`src/rtl/cic_comb_decim.sv`:
```
// Comb/decimator half of a CIC decimation filter: decimates by 2^os_sel, runs
// N_STAGE differentiators at the decimated rate, removes the R^N gain and saturates.
module cic_comb_decim #(
   parameter int IDW     = 23,
   parameter int ODW     = 16,
   parameter int N_STAGE = 1
) (
   input  logic           clk,
   input  logic           reset_n,
   input  logic           enable,
   input  logic [2:0]     os_sel,
   input  logic [IDW-1:0] data_in,
   output logic [ODW-1:0] data_out,
   output logic           data_vld,
   output logic [1:0]     sat_flag,
   output logic           os_err
);

   localparam logic [2:0] WARM_INIT = 3'(N_STAGE);
   localparam logic signed [IDW:0] SAT_MAX = {{(IDW-ODW+2){1'b0}}, {(ODW-1){1'b1}}};
   localparam logic signed [IDW:0] SAT_MIN = {{(IDW-ODW+2){1'b1}}, {(ODW-1){1'b0}}};

   logic [2:0]     r_os_sel_q;
   logic [5:0]     r_dec_cnt;
   logic [IDW-1:0] r_z [N_STAGE];
   logic [2:0]     r_warm;

   logic                  w_change;
   logic                  w_invalid;
   logic [6:0]            w_r;
   logic [5:0]            w_last;
   logic                  w_tick;
   logic [IDW-1:0]        w_x [N_STAGE];
   logic [IDW-1:0]        w_y;
   logic [4:0]            w_s;
   logic signed [IDW:0]   w_ext;
   logic signed [IDW:0]   w_round;
   logic signed [IDW:0]   w_v;
   logic                  w_pos_clamp;
   logic                  w_neg_clamp;
   logic [ODW-1:0]        w_sat_val;

   // A change of os_sel restarts the filter and always wins over a tick.
   assign w_change  = (os_sel != r_os_sel_q);
   assign w_invalid = (os_sel == 3'b111);
   assign w_r       = 7'd1 << os_sel;
   assign w_last    = (os_sel == 3'd0 || w_invalid) ? 6'd0 : 6'(w_r - 7'd1);
   assign w_tick    = enable && !w_change && (r_dec_cnt == w_last);

   always_comb begin
      logic [IDW-1:0] v_acc;
      v_acc = data_in;
      for (int k = 0; k < N_STAGE; k++) begin
         w_x[k] = v_acc;
         v_acc  = v_acc - r_z[k];
      end
      w_y = v_acc;
   end

   // Gain removal: round half up, then arithmetic shift in IDW+1 bits.
   assign w_s         = (os_sel == 3'd0 || w_invalid) ? 5'd0 : 5'(int'(os_sel) * N_STAGE);
   assign w_ext       = {w_y[IDW-1], w_y};
   assign w_round     = (w_s == 5'd0) ? '0 : ({{IDW{1'b0}}, 1'b1} << (w_s - 5'd1));
   assign w_v         = (w_ext + w_round) >>> w_s;
   assign w_pos_clamp = (w_v > SAT_MAX);
   assign w_neg_clamp = (w_v < SAT_MIN);
   assign w_sat_val   = w_pos_clamp ? {1'b0, {(ODW-1){1'b1}}} :
                        w_neg_clamp ? {1'b1, {(ODW-1){1'b0}}} : w_v[ODW-1:0];

   // data_vld is a single-cycle strobe with no back-pressure: data_out is new
   // in the cycle data_vld is high and holds until the next strobe.
   always_ff @(posedge clk or negedge reset_n) begin
      if (!reset_n) begin
         r_os_sel_q <= 3'd0;
         r_dec_cnt  <= 6'd0;
         r_warm     <= WARM_INIT;
         for (int k = 0; k < N_STAGE; k++) r_z[k] <= '0;
         data_out   <= '0;
         data_vld   <= 1'b0;
         sat_flag   <= 2'b00;
         os_err     <= 1'b0;
      end else begin
         r_os_sel_q <= os_sel;
         os_err     <= w_invalid;
         data_vld   <= 1'b0;
         if (w_change) begin
            r_dec_cnt <= 6'd0;
            r_warm    <= WARM_INIT;
            for (int k = 0; k < N_STAGE; k++) r_z[k] <= '0;
         end else if (enable) begin
            if (w_tick) begin
               r_dec_cnt <= 6'd0;
               for (int k = 0; k < N_STAGE; k++) r_z[k] <= w_x[k];
               data_out <= w_sat_val;
               if (w_pos_clamp || w_neg_clamp) sat_flag <= {w_neg_clamp, ~sat_flag[0]};
               if (r_warm != 3'd0) r_warm <= r_warm - 3'd1;
               else                data_vld <= 1'b1;
            end else begin
               r_dec_cnt <= r_dec_cnt + 6'd1;
            end
         end
      end
   end

endmodule

```
`config.mk`:
```
export PLATFORM = ihp-sg13g2
export DESIGN_NAME = cic_comb_decim
export DESIGN_NICKNAME = d
export VERILOG_FILES = /design/src/rtl/cic_comb_decim.sv
export SDC_FILE = /design/constraint.sdc
export NUM_CORES = 1
export LEC_CHECK = 0
export CAP_MARGIN = 20
export CORE_MARGIN = 20
export CORE_UTILIZATION = 70
export CTS_CLUSTER_DIAMETER = 30
export DETAILED_ROUTE_END_ITERATION = 10
export DONT_BUFFER_PORTS = 1
export GPL_ROUTABILITY_DRIVEN = 1
export GPL_TIMING_DRIVEN = 0
export HOLD_SLACK_MARGIN = 0.12
export MAX_ROUTING_LAYER = Metal4
export PLACE_DENSITY = 0.91
export RECOVER_POWER = 25
export SLEW_MARGIN = 0
export SYNTH_ARGS = -nofsm -noshare
export SYNTH_HDL_FRONTEND = slang
export SYNTH_SLANG_ARGS = --single-unit
```
`constraint.sdc`:
```
create_clock -name clk -period 8.8 [get_ports clk]
set_clock_uncertainty 0.15 [all_clocks]
set_input_delay 1.76 -clock clk [delete_from_list [all_inputs] [get_ports clk]]
set_output_delay 1.76 -clock clk [all_outputs]
set_load 0.01 [all_outputs]
```
Yosys cells after proc, flatten, opt, wreduce, memory -nomap -nowiden
Index checks and enable logic that the tools add are counted.

word-level totals
  flip-flop bits (word level) = 55
  bits in read-only memories = 0
  word-level logic and storage cells = 58
  bits in writable memories = 0
  input bits = 29
  memories = 0
  latch bits = 0
  output and inout bits = 20

operators by class
  add/subtract/negate cells = 6
  multiply operators = 0
  equality and inequality tests = 3
  bitwise logic cells = 2
  magnitude comparators = 2
  muxes and demuxes = 19
  shift operators = 3
  reductions and logical operators = 15
  div/mod/pow operators = 0

operators with widths
  kind                  number
  $mux 23               3
  $mux 16               2
  $add 23x24->24        1
  $gt 24x16->1 const B  1
  $lt 24x16->1 const B  1
  $mux 24               1
  $mux 6                4
  $shl 1x5->24 const A  1
  $sshr 24x3->24        1
  $sub 23x23->23        1
  $mux 3                5
  $add 6x1->6 const B   1
  $eq 6x6->1            1
  $reduce_and 3->1      2
  $reduce_bool 2->1     3
  $shl 1x3->6 const A   1
  $sub 6x1->6 const B   1
  $logic_not 5->1       1
  $mux 1                4
  $reduce_and 4->1      1
  $sub 3x1->4 const B   1
  $eq 3x3->1 const B    1
  $logic_not 3->1       1
  $ne 3x3->1            1
  7 further kinds       10

Depth between registers and ports, before layout
Gate-level depths: netlist of run 1.

  depth after elaboration = 11
  mapped depth = 21
  depth with buffers taken out = 15

Worst setup path after synthesis of run 1
No wires, ideal clock.

  path kind = input -> register
  start = input port data_in[0]
  end = register data_out[10]
  cell stages on the path = 19
  library setup time = 0.127 ns
  arrival = 4.432 ns
  path slack = 4.091 ns
  buffers on the path = 4
  data required time = 8.523 ns
  path through = buf_16 nand2b_2 a221oi_1 nor2_2 a221oi_1 nand4_1 a221oi_1 buf_2 nand3_1 nor4_2 buf_8 mux2_1 a221oi_1 o21ai_1 and3_2 nor4_2 o21ai_1 buf_4 o21ai_1

on the way
  cells in the longest elaborated chain, start to end = 6
  elaborated cells between the ends (all ways) = 7
  those cells by class = add/sub (2); order compare (2); shift (1); mux (2)

RTL lines
  item                  line  text
  from (decl)           12    input logic [IDW-1:0] data_in,
  $sub 23x23->23 (*)    55    v_acc = v_acc - r_z[k];
  $add 23x24->24 (*)    64    assign w_v = (w_ext + w_round) >>> w_s;
  $sshr 24x3->24 (*)    64
  $lt 24x16->1          66    assign w_neg_clamp = (w_v < SAT_MIN);
  $mux 16               68    w_neg_clamp ? {1'b1, {(ODW-1){1'b0}}} : w_v[ODW-1:0];
  $mux 16 (*)           67    assign w_sat_val = w_pos_clamp ? {1'b0, {(ODW-1){1'b1}}} :
  to (signal assigned)  94    data_out <= w_sat_val;
  to (decl)             13    output logic [ODW-1:0] data_out,

Mark *: on every way between the ends. The rest lies on a longest branch, timed or not.
A chain may end at the register's enable or synchronous reset.

Worst setup path in the final report of run 1
  start = input port data_in[0]
  end = register data_out[6]

The elaborated chain is that of the path after synthesis.

==> results of run 1 <==
==> metrics by stage <==
stage               power [uW]  setup slack (ns)
global route               615              2.93
global placement           488              3.45
finish                     589              3.14
detailed placement         495              3.01
floorplan                  464              4.09
CTS                        589              3.25
==> layout make-up <==
cell class                 count  area (sq um)  area share (%)
multi-input combinational    846          8430            66.6
sequential                    55          2690            21.3
buffer                        99           902            7.12
inverter                      40           218            1.72
clock buffer                   9           131            1.03
clock inverter                 1          5.44          0.0430
timing repair buffer          39           283            2.24
==> per-layer routing <==
metal | share of wire (%) | vias up
Metal1 | - | 3776
Metal2 | 47 | 3378
Metal3 | 43 | 438
Metal4 | 10 | 0
Metal5 | 0 | -
==> final timing paths <==
path | startpoint | to | slack [ns]
max | data_in[0] | data_out[6] | 3.14
min | r_warm[2] | data_vld | 0.13
max reg2reg | r_z[8] | data_out[6] | 4.52
min reg2reg | r_warm[2] | data_vld | 0.13
max in group asynchronous | reset_n | data_out[13] | 6.99
min in group asynchronous | reset_n | r_z[21] | 1.46
==> flip-flops by register name, indices dropped and copies added (netlist names) <==
| register | flops |
|---|---|
| r_z | 23 |
| data_out | 16 |
| r_dec_cnt | 6 |
| r_os_sel_q | 3 |
| r_warm | 3 |
| sat_flag | 2 |
| data_vld | 1 |
| os_err | 1 |
==> logic make-up (layout without fill, tap and decap cells) <==
| group | after synthesis | after routing | synth area share, % |
|---|---|---|---|
| and+or+nand+nor | 536 | 536 | 39.4 |
| DFF | 55 | 55 | 22.0 |
| muxes | 21 | 21 | 3.11 |
| AOI/OAI and AO/OA | 242 | 242 | 20.7 |
| buffers and inverters | 139 | 188 | 9.15 |
| xor gates and xnor gates | 47 | 47 | 5.57 |
==> layout by cell type, fill, tap and decap left out, types with 32 or more instances in the layout <==
cell / n
nand2_1: 154
buf_1: 107
nor2_1: 96
dfrbpq_1: 55
inv_1: 41
a221oi_1: 42
nor3_1: 53
xnor2_1: 32
o21ai_1: 85
nand2b_1: 33
a21oi_1: 76
==> power breakdown <==
part,internal (uW),switching [uW]
logic,53.3,82.3
clock network,38.2,57.7
registers,350,7.19
==> impl_results.md, run 1 <==
- Buffer and inverter count on the worst path: 7
- Finished Cell Area: ~13000 sq um
- WHS Path Cells: 1
- Die H: approximately 170 um
- PD cells: between 40 and 50 nW/um^2
- Worst hold slack: 0.129 ns
- Top cells by area, synth: dfrbpq_1, nand2_1, o21ai_1
- R2r worst-path depth: 21
- Ratio of cells with drive above 1 in the final layout: around 5.2%
- WL Metal2: 12200 um
- Die area: 29700 sq um
- Initial Util: 72.1%
- Seq/Total Area, Yosys: between 20% and 30%
- CP endpoint kind: register
- Routability cong.: 0.655
- Gr ovfl total: 0
- Worst path max stage delay: between 0.3 and 0.4 ns
- Metal4 WL: around 2700 um
- Drt first pass iters: 5
- Fin crit period: 5.66 ns
- Util after Layout: 74.6%
- Pleak: ~0.32 uW
- N_taps: 0
- Syn nets: 1069
- CTS H-tree depth: 3
- Most common cell on crit path: a221oi_1
- Count leader, synth: nand2_1
- Root buf cell: buf_4
- # clock sinks: 55
- WP data arrival: 5.62 ns
- DRC viols: 0
- Filler cells: about 860
- Critical path peak fanout: 8
- Critical path depth: 22
- Max VDD drop: between 0.0005 and 0.0006 V
- Critical path, cell by cell: buf_16, buf_1, nand2b_2, a221oi_1, nor2_2, a221oi_1, nand4_1, a221oi_1, buf_2, nand3_1, nor4_2, buf_8, buf_1, mux2_1, a221oi_1, o21ai_1, and3_2, nor4_2, o21ai_1, buf_4, buf_1, o21ai_1
- First-pass GRT wire length: 42400 um
- Relative slew margins: just under 70%
- WL final: roughly 26000 um
- Nets@finish: 1119
- Commonest cells post-synth: nand2_1, nor2_1, o21ai_1
- Post_cts resized: 0
- Non-filler cells, final: approximately 1100
- CTS Buf Count: 9
- Max-slew violations: 0
- Unrepaired setup endpoints after global routing: no
- Metal2 global-route usage: a little under a third
- Dpl cell area: ~13000 sq um
- Clk buf depth: 2
- Vias per cell: about 7.0
- Metal4 Resource Use GR: less than 1%
- Gr busiest metal: Metal2
- Mapped Area: 12200 sq um
- Family with the most delay on the worst path: compound AO/OA/AOI/OAI gates
- Worst Hold Class: reg -> reg
- I/O pin count: 49
- Nature of the critical path startpoint: primary input
- Post-DRT Antenna Nets: 0
- Post-CTS setup buffers: 0
- Flop and latch count out of synthesis: 55
- Layout area overhead: 3.42%
- Fin Setup TNS: 0 ns
- Metal3 Use GR: between 15 and 20%
- Setup violators final: 0
- Max-fanout violation count: 0
- Total track usage: ~17%
- Final hold violations: 0
- Die Wd: approximately 170 um
- Detailed-route via count: ~7600
- Port Buffers: 0
- Status: complete, no violations
- CTS tree: built
- Worst slew pin tran: between 0.8 and 0.9 ns
- Syn_area_per_cell: 11.8 sq um
- Violation count after the first detailed-route iteration: 542
- Post-Synthesis Cells: ~1000
- Initial antenna violation count: 0
- Worst-Skew Late Latency: between 0.2 and 0.3 ns
- Post-synth top area cell: dfrbpq_1
- Netlist cell types: 37
- Post-DP HPWL: approximately 21000 um
- Critical-path top delay cell: a221oi_1
- Part of the cycle the worst path needs: ~64%
- Crit Path Category: in -> reg
- DR WL Metal3: about 11000 um
- Vias in the first global route: between 7000 and 8000
- Max Cap Violations: 0
- Fmax achieved: around 180 MHz
- Routed WL per cell: roughly 24 um
- Core area: ~17000 sq um
- Main flop type after synthesis: dfrbpq_1
- Synthesis Warnings: 1
- Critical Path RT: 8.76 ns
- Site row count: 34
- CTS Hold Bufs: 0
- Top-area cell type share of the netlist area: between 20% and 30%
- Dpl cells: ~1100
- Pin count of the biggest net entering global routing: 56
- Diodes inserted: 0
- Clock-pin slew on the worst setup and hold paths: approximately 0.05 ns
Power figures use the tool's default switching activity.
==> run 2, diff against run 1 <==
- ABC_AREA: default -> 1
- CORE_UTILIZATION: 70 -> 65
- PLACE_DENSITY: 0.91 -> 0.87
- clock period: 8.8 -> 5.7 ns (I/O delays scaled with it)
==> impl_results.md, run 2 <==
- Status: complete, no violations
- Most frequent cells in the layout: nand2_1, nor2_1, inv_1
- CTS Buf Count: 9
- Most common cell on crit path: nand2_2
- Filler cells: approximately 620
- R2r worst-path depth: 37
- Top cells by area, synth: dfrbpq_1, nand2_1, nor2_1
- Main flop type after synthesis: dfrbpq_1
- Gr ovfl total: 0
- Netlist cell types: 31
- Pin count of the biggest net entering global routing: 56
- Layout area overhead: 3.49%
- Relative slew margins: between 80% and 90%
- Post-DRT Antenna Nets: 0
- Setup violators final: 0
- Area occupied by multi-input gates: slightly above 5000 sq um
- CTS tree: built
- WL final: roughly 16000 um
- Number of flip-flops in the largest register: 23
- Total track usage: approximately an eighth
- Clk buf depth: 2
- PD cells: roughly 100 nW/um^2
- Register Area: approximately 2700 sq um
- R2R Path Start: r_z[0]
- Final hold violations: 0
- Max-slew violations: 0
- Most common cell after layout, fill and taps aside: nand2_1
- N_taps: 0
- Die area: around 24000 sq um
- Port Buffers: 0
- Violation count after the first detailed-route iteration: roughly 270
- Part of the cycle the worst path needs: approximately 84%
- Initial antenna violation count: 0
- Pleak: around 0.27 uW
- DRC viols: 0
- Worst path max stage delay: 0.20 ns
- Clk pwr share: roughly 15%
- Sw frac: approximately a quarter
- Max-fanout violation count: 0
- Core area: approximately 13000 sq um
- # clock sinks: between 50 and 60
- Die Wd: around 160 um
- Fmax achieved: roughly 210 MHz
- Logic gate share of total power: approximately a fifth
- Nets@finish: a little under 800
- Diodes inserted: 0
- Max Cap Violations: 0
- Routed WL per cell: ~22 um
- Hold Path Origin: r_warm[2]
- Worst hold slack: 0.129 ns
- Syn_area_per_cell: roughly 12 sq um
- Synthesis Warnings: 1
- Reg2reg setup slack: ~1.5 ns
- Worst R2R End: data_out[7]
- Worst Hold Class: reg -> reg
- CP endpoint kind: register
- Largest regs: r_z (23), data_out (16), r_dec_cnt (6)
- Nature of the critical path startpoint: primary input
- Vias per cell: 6.30
- Non-filler cells, final: between 700 and 800
- Post-DP HPWL: roughly 14000 um
- Detailed-route via count: approximately 4700
- CTS Hold Bufs: 0
- Worst slew pin tran: 0.432 ns
- Seq/Total Area, Yosys: a little under a third
- CTS H-tree depth: 3
- Metal4 Resource Use GR: less than 1%
- Critical path peak fanout: 8
- WHS Path Cells: 1
- First-pass GRT wire length: between 20000 and 30000 um
- Flop pwr share: between 60% and 70%
- Fin crit period: 4.81 ns
- I/O pin count: 49
- Hold EP: data_vld
- Post_cts resized: 0
- Syn nets: around 750
- Gr busiest metal: Metal2
- WP data arrival: roughly 4.8 ns
- Largest Register: r_z
- Ratio of cells with drive above 1 in the final layout: 11.3%
- Crit Path Category: in -> reg
- Critical-path top delay cell: xor2_1
- Top-area cell type share of the netlist area: 31.1%
- Vias in the first global route: 4537
- Net switching power: 225 uW
- Clock-pin slew on the worst setup and hold paths: 0.05 ns
- Fin Setup TNS: 0 ns
- Count leader, synth: nand2_1
- Internal cell power: roughly 700 uW
- Critical Path RT: roughly 5.7 ns
- Commonest cells post-synth: nand2_1, nor2_1, inv_1
- Unrepaired setup endpoints after global routing: no
- Max VDD drop: slightly above 0.002 V
- Root buf cell: buf_4
- Die H: around 160 um
- Metal3 Use GR: between 10% and 20%
- Drt first pass iters: 4
- Post-synth top area cell: dfrbpq_1
- Worst-Skew Late Latency: 0.24 ns
- Post-CTS setup buffers: 0
- Site row count: 29
- Dpl cells: 742
- Initial Util: 68.7%
- Mapped Area: a little under 9000 sq um
- Routability cong.: between 0.6 and 0.7
- Post-Synthesis Cells: slightly above 700
- Flop and latch count out of synthesis: between 50 and 60
- Metal2 global-route usage: 23.8%
run 2: cell count changes after synthesis, moves of 21 or more:
cell	before	now
buf_1	68	14
o21ai_1	85	51
nand3_1	29	61
inv_1	40	76
nand2_1	154	117
nand2_2	0	42
nor3_1	53	17
a221oi_1	42	2
a21oi_1	76	55
run 2: worst max-delay path by stage:
| stage | from | end | slack (ns) | cells after the start |
|---|---|---|---|---|
| detailed placement | os_sel[1] | data_out[7] | 0.69 | 38 |
| CTS | os_sel[1] | data_out[7] | 0.94 | 38 |
| finish | data_in[0] | data_out[7] | 0.89 | 36 |
| floorplan | os_sel[1] | data_out[13] | 1.43 | 38 |
| global route | data_in[0] | data_out[8] | 0.55 | 36 |
| global placement | os_sel[1] | data_out[13] | 1.13 | 39 |
run 2: power groups by stage:
stage,Sequential [uW],Combinational [uW],Clock (uW)
global route,603,213,159
floorplan,599,149,0
CTS,601,189,148
detailed placement,609,188,0
global placement,607,176,0
finish,598,192,142
run 2: cell type report:
type                    count  share of cell area (%)
flip-flops and latches     55                    30.0
plain buffers              26                    3.80
multi-input cells         555                    57.5
clock inverters             1                  0.0606
inverters                  83                    5.30
clock buffers               9                    1.46
repair buffers             23                    1.86
run 2: per-layer routing:
metal	routed length, um	vias up
Metal1	-	2422
Metal2	8120	2086
Metal3	7110	230
Metal4	1120	0
Metal5	0	-
run 2: critical path: cells and delay by family:
| family | cells | cell delay [ns] |
|---|---|---|
| buffers and inverters | 2 | 0.32 |
| and+or+nand+nor | 28 | 2.49 |
| AOI/OAI and AO/OA | 4 | 0.45 |
| xor gates and xnor gates | 2 | 0.37 |
run 2: cell families (layout without fill, tap and decap cells):
logic type	count (synthesis)	after routing	synth area share, %
and+or+nand+nor	379	379	37.0
AOI/OAI and AO/OA	124	124	13.7
buffers and inverters	109	142	9.41
DFF	55	55	31.1
xor gates and xnor gates	48	48	8.03
muxes	4	4	0.837
run 2: through the flow:
step / power (uW) / area [sq um] / util (%) / worst slack, ns
after global placement: 783 / 8670 / 68.7 / 1.13
after floorplan: 748 / 8670 / - / 1.43
final: 932 / 8980 / 71.1 / 0.893
after global routing: 976 / 8980 / 71.1 / 0.554
after CTS: 938 / 8980 / 71.1 / 0.940
after detailed placement: 797 / 8840 / 70.0 / 0.694
==> run 3, diff against run 2 <==
- CORE_UTILIZATION: 65 -> 59
- PLACE_DENSITY: 0.87 -> 0.83
- clock period: 5.7 -> 4.3 ns (I/O delays scaled with it)
==> impl_results.md, run 3 (synthesis gave the netlist of run 2 again) <==
- Status: complete, no violations
- Clk buf depth: 2
- Internal cell power: roughly 950 uW
- Die Wd: approximately 160 um
- Drt first pass iters: 4
- R2r worst-path depth: 39
- Pin count of the biggest net entering global routing: between 50 and 60
- Pleak: roughly 0.34 uW
- Routability cong.: slightly above 0.6
- Gr ovfl total: 0
- Nets@finish: roughly 830
- Most common cell on crit path: nand2_2
- CTS H-tree depth: 3
- Metal4 WL: 1060 um
- Hold Path Origin: r_warm[2]
- Family with the most delay on the worst path: simple AND/OR/NAND/NOR gates
- Port Buffers: 0
- Critical path peak fanout: 8
- Critical-path top delay cell: a21oi_2
- Root buf cell: buf_4
- Dpl cell area: 8840 sq um
- Finished Cell Area: 9440 sq um
- Clock-pin slew on the worst setup and hold paths: about 0.050 ns
- Nature of the critical path startpoint: primary input
- Hold EP: data_vld
- Final hold violations: 0
- Area occupied by multi-input gates: slightly above 5000 sq um
- Initial Util: between 60% and 70%
- Layout area overhead: 8.81%
- Site row count: 31
- Crit Path Category: in -> reg
- Worst Hold Class: reg -> reg
- Filler cells: 738
- PD cells: about 130 nW/um^2
- WL Metal2: 8610 um
- Net switching power: 304 uW
- Number of flip-flops in the largest register: 23
- Fmax achieved: ~240 MHz
- Buffer and inverter count on the worst path: 5
- DRC viols: 0
- N_taps: 0
- Post-DP HPWL: between 10000 and 15000 um
- Worst-Skew Late Latency: approximately 0.25 ns
- Reg2reg setup slack: roughly 0.53 ns
- Worst slew pin tran: ~0.34 ns
- Setup violators final: 0
- WP data arrival: a little over 4 ns
- CTS Buf Count: 9
- Vias per cell: 6.02
- Critical Path RT: between 4 and 5 ns
- Worst path max stage delay: 0.16 ns
- Most frequent cells in the layout: nand2_1, buf_1, inv_1, nor2_1, nand3_1
- Total track usage: between 10% and 20%
- Core area: approximately 14000 sq um
- Max VDD drop: ~0.003 V
- Fin crit period: 4.15 ns
- WHS Path Cells: 1
- Violation count after the first detailed-route iteration: ~280
- # clock sinks: 55
- Clk pwr share: 15.0%
- Largest Register: r_z
- CTS tree: built
- Vias in the first global route: roughly 4400
- Sw frac: around a quarter
- Most common cell after layout, fill and taps aside: nand2_1
- Die H: 161 um
- Relative slew margins: 86.4%
- CP endpoint kind: register
- Largest regs: r_z (23), data_out (16), r_dec_cnt (6)
- Ratio of cells with drive above 1 in the final layout: a little under an eighth
- Part of the cycle the worst path needs: a little over nine tenths
- Max-slew violations: 0
- Max Cap Violations: 0
- DR WL Metal3: roughly 7500 um
- Max-fanout violation count: 0
- Logic gate share of total power: between 20% and 30%
- R2R Path Start: r_z[0]
- Detailed-route via count: 4839
- Die area: roughly 26000 sq um
- Diodes inserted: 0
- Post-DRT Antenna Nets: 0
- Flop pwr share: a little under two thirds
- Worst R2R End: data_out[6]
- WL final: 17100 um
- Routed WL per cell: 21.3 um
- Initial antenna violation count: 0
- Register Area: approximately 2700 sq um
- I/O pin count: 49
- Util after Layout: 66.6%
- First-pass GRT wire length: 26000 um
## run 3: cell types whose count changed in the layout (fill, tap and decap cells not counted), sizes merged
cell	change
buf	+52
## run 3: final cells by class
cell class,count,share of cell area (%)
multi-input combinational,555,55.0
sequential,55,28.5
timing repair buffer,75,6.36
inverter,83,5.07
buffer,26,3.61
clock buffer,9,1.38
clock inverter,1,0.0577
## run 3: worst max path at each step
stage	start	to	slack [ns]	depth (start not counted)
5_1_grt	os_sel[1]	r_z[17]	-0.12	37
3_5_place_dp	os_sel[1]	data_out[6]	-0.35	38
3_3_place_gp	os_sel[1]	data_out[13]	0.004	39
6_report	os_sel[1]	data_out[6]	0.15	40
2_1_floorplan	os_sel[1]	data_out[13]	0.31	38
4_1_cts	os_sel[1]	data_out[6]	0.06	38
## run 3: per-layer routing
layer	part of all wire [%]	vias up	GRT usage (%)
Metal1	-	2521	-
Metal2	50	2133	21.6
Metal3	44	185	13.4
Metal4	6.2	0	0.228
Metal5	0	-	-
## run 3: power groups by stage
| stage | registers (uW) | clock network, uW | logic [uW] |
|---|---|---|---|
| floorplan | 794 | 0 | 198 |
| global placement | 805 | 0 | 234 |
| detailed placement | 807 | 0 | 248 |
| CTS | 796 | 195 | 249 |
| global route | 798 | 211 | 297 |
| finish | 793 | 188 | 270 |
## run 3: timing repair
item / in CTS / in global routing
hold buffers: 0 / 0
resized for setup: 2 / 12
endpoints found under the setup margin: 12 / 17
setup buffers: 1 / 51
gates cloned: 0 / 0
pin swaps: 0 / 15
## run 3: per-stage QoR
stage	instances	total power [uW]	setup WS (ns)	hold WS [ns]	TNS [ns]
final	804	1250	0.150	0.129	0
after global routing	804	1310	-0.118	0.150	-1.74
after CTS	753	1240	0.0597	0.138	0
after detailed placement	742	1050	-0.350	0.120	-4.46
after global placement	719	1040	0.00414	0.106	0
after floorplan	719	992	0.308	0.0946	0
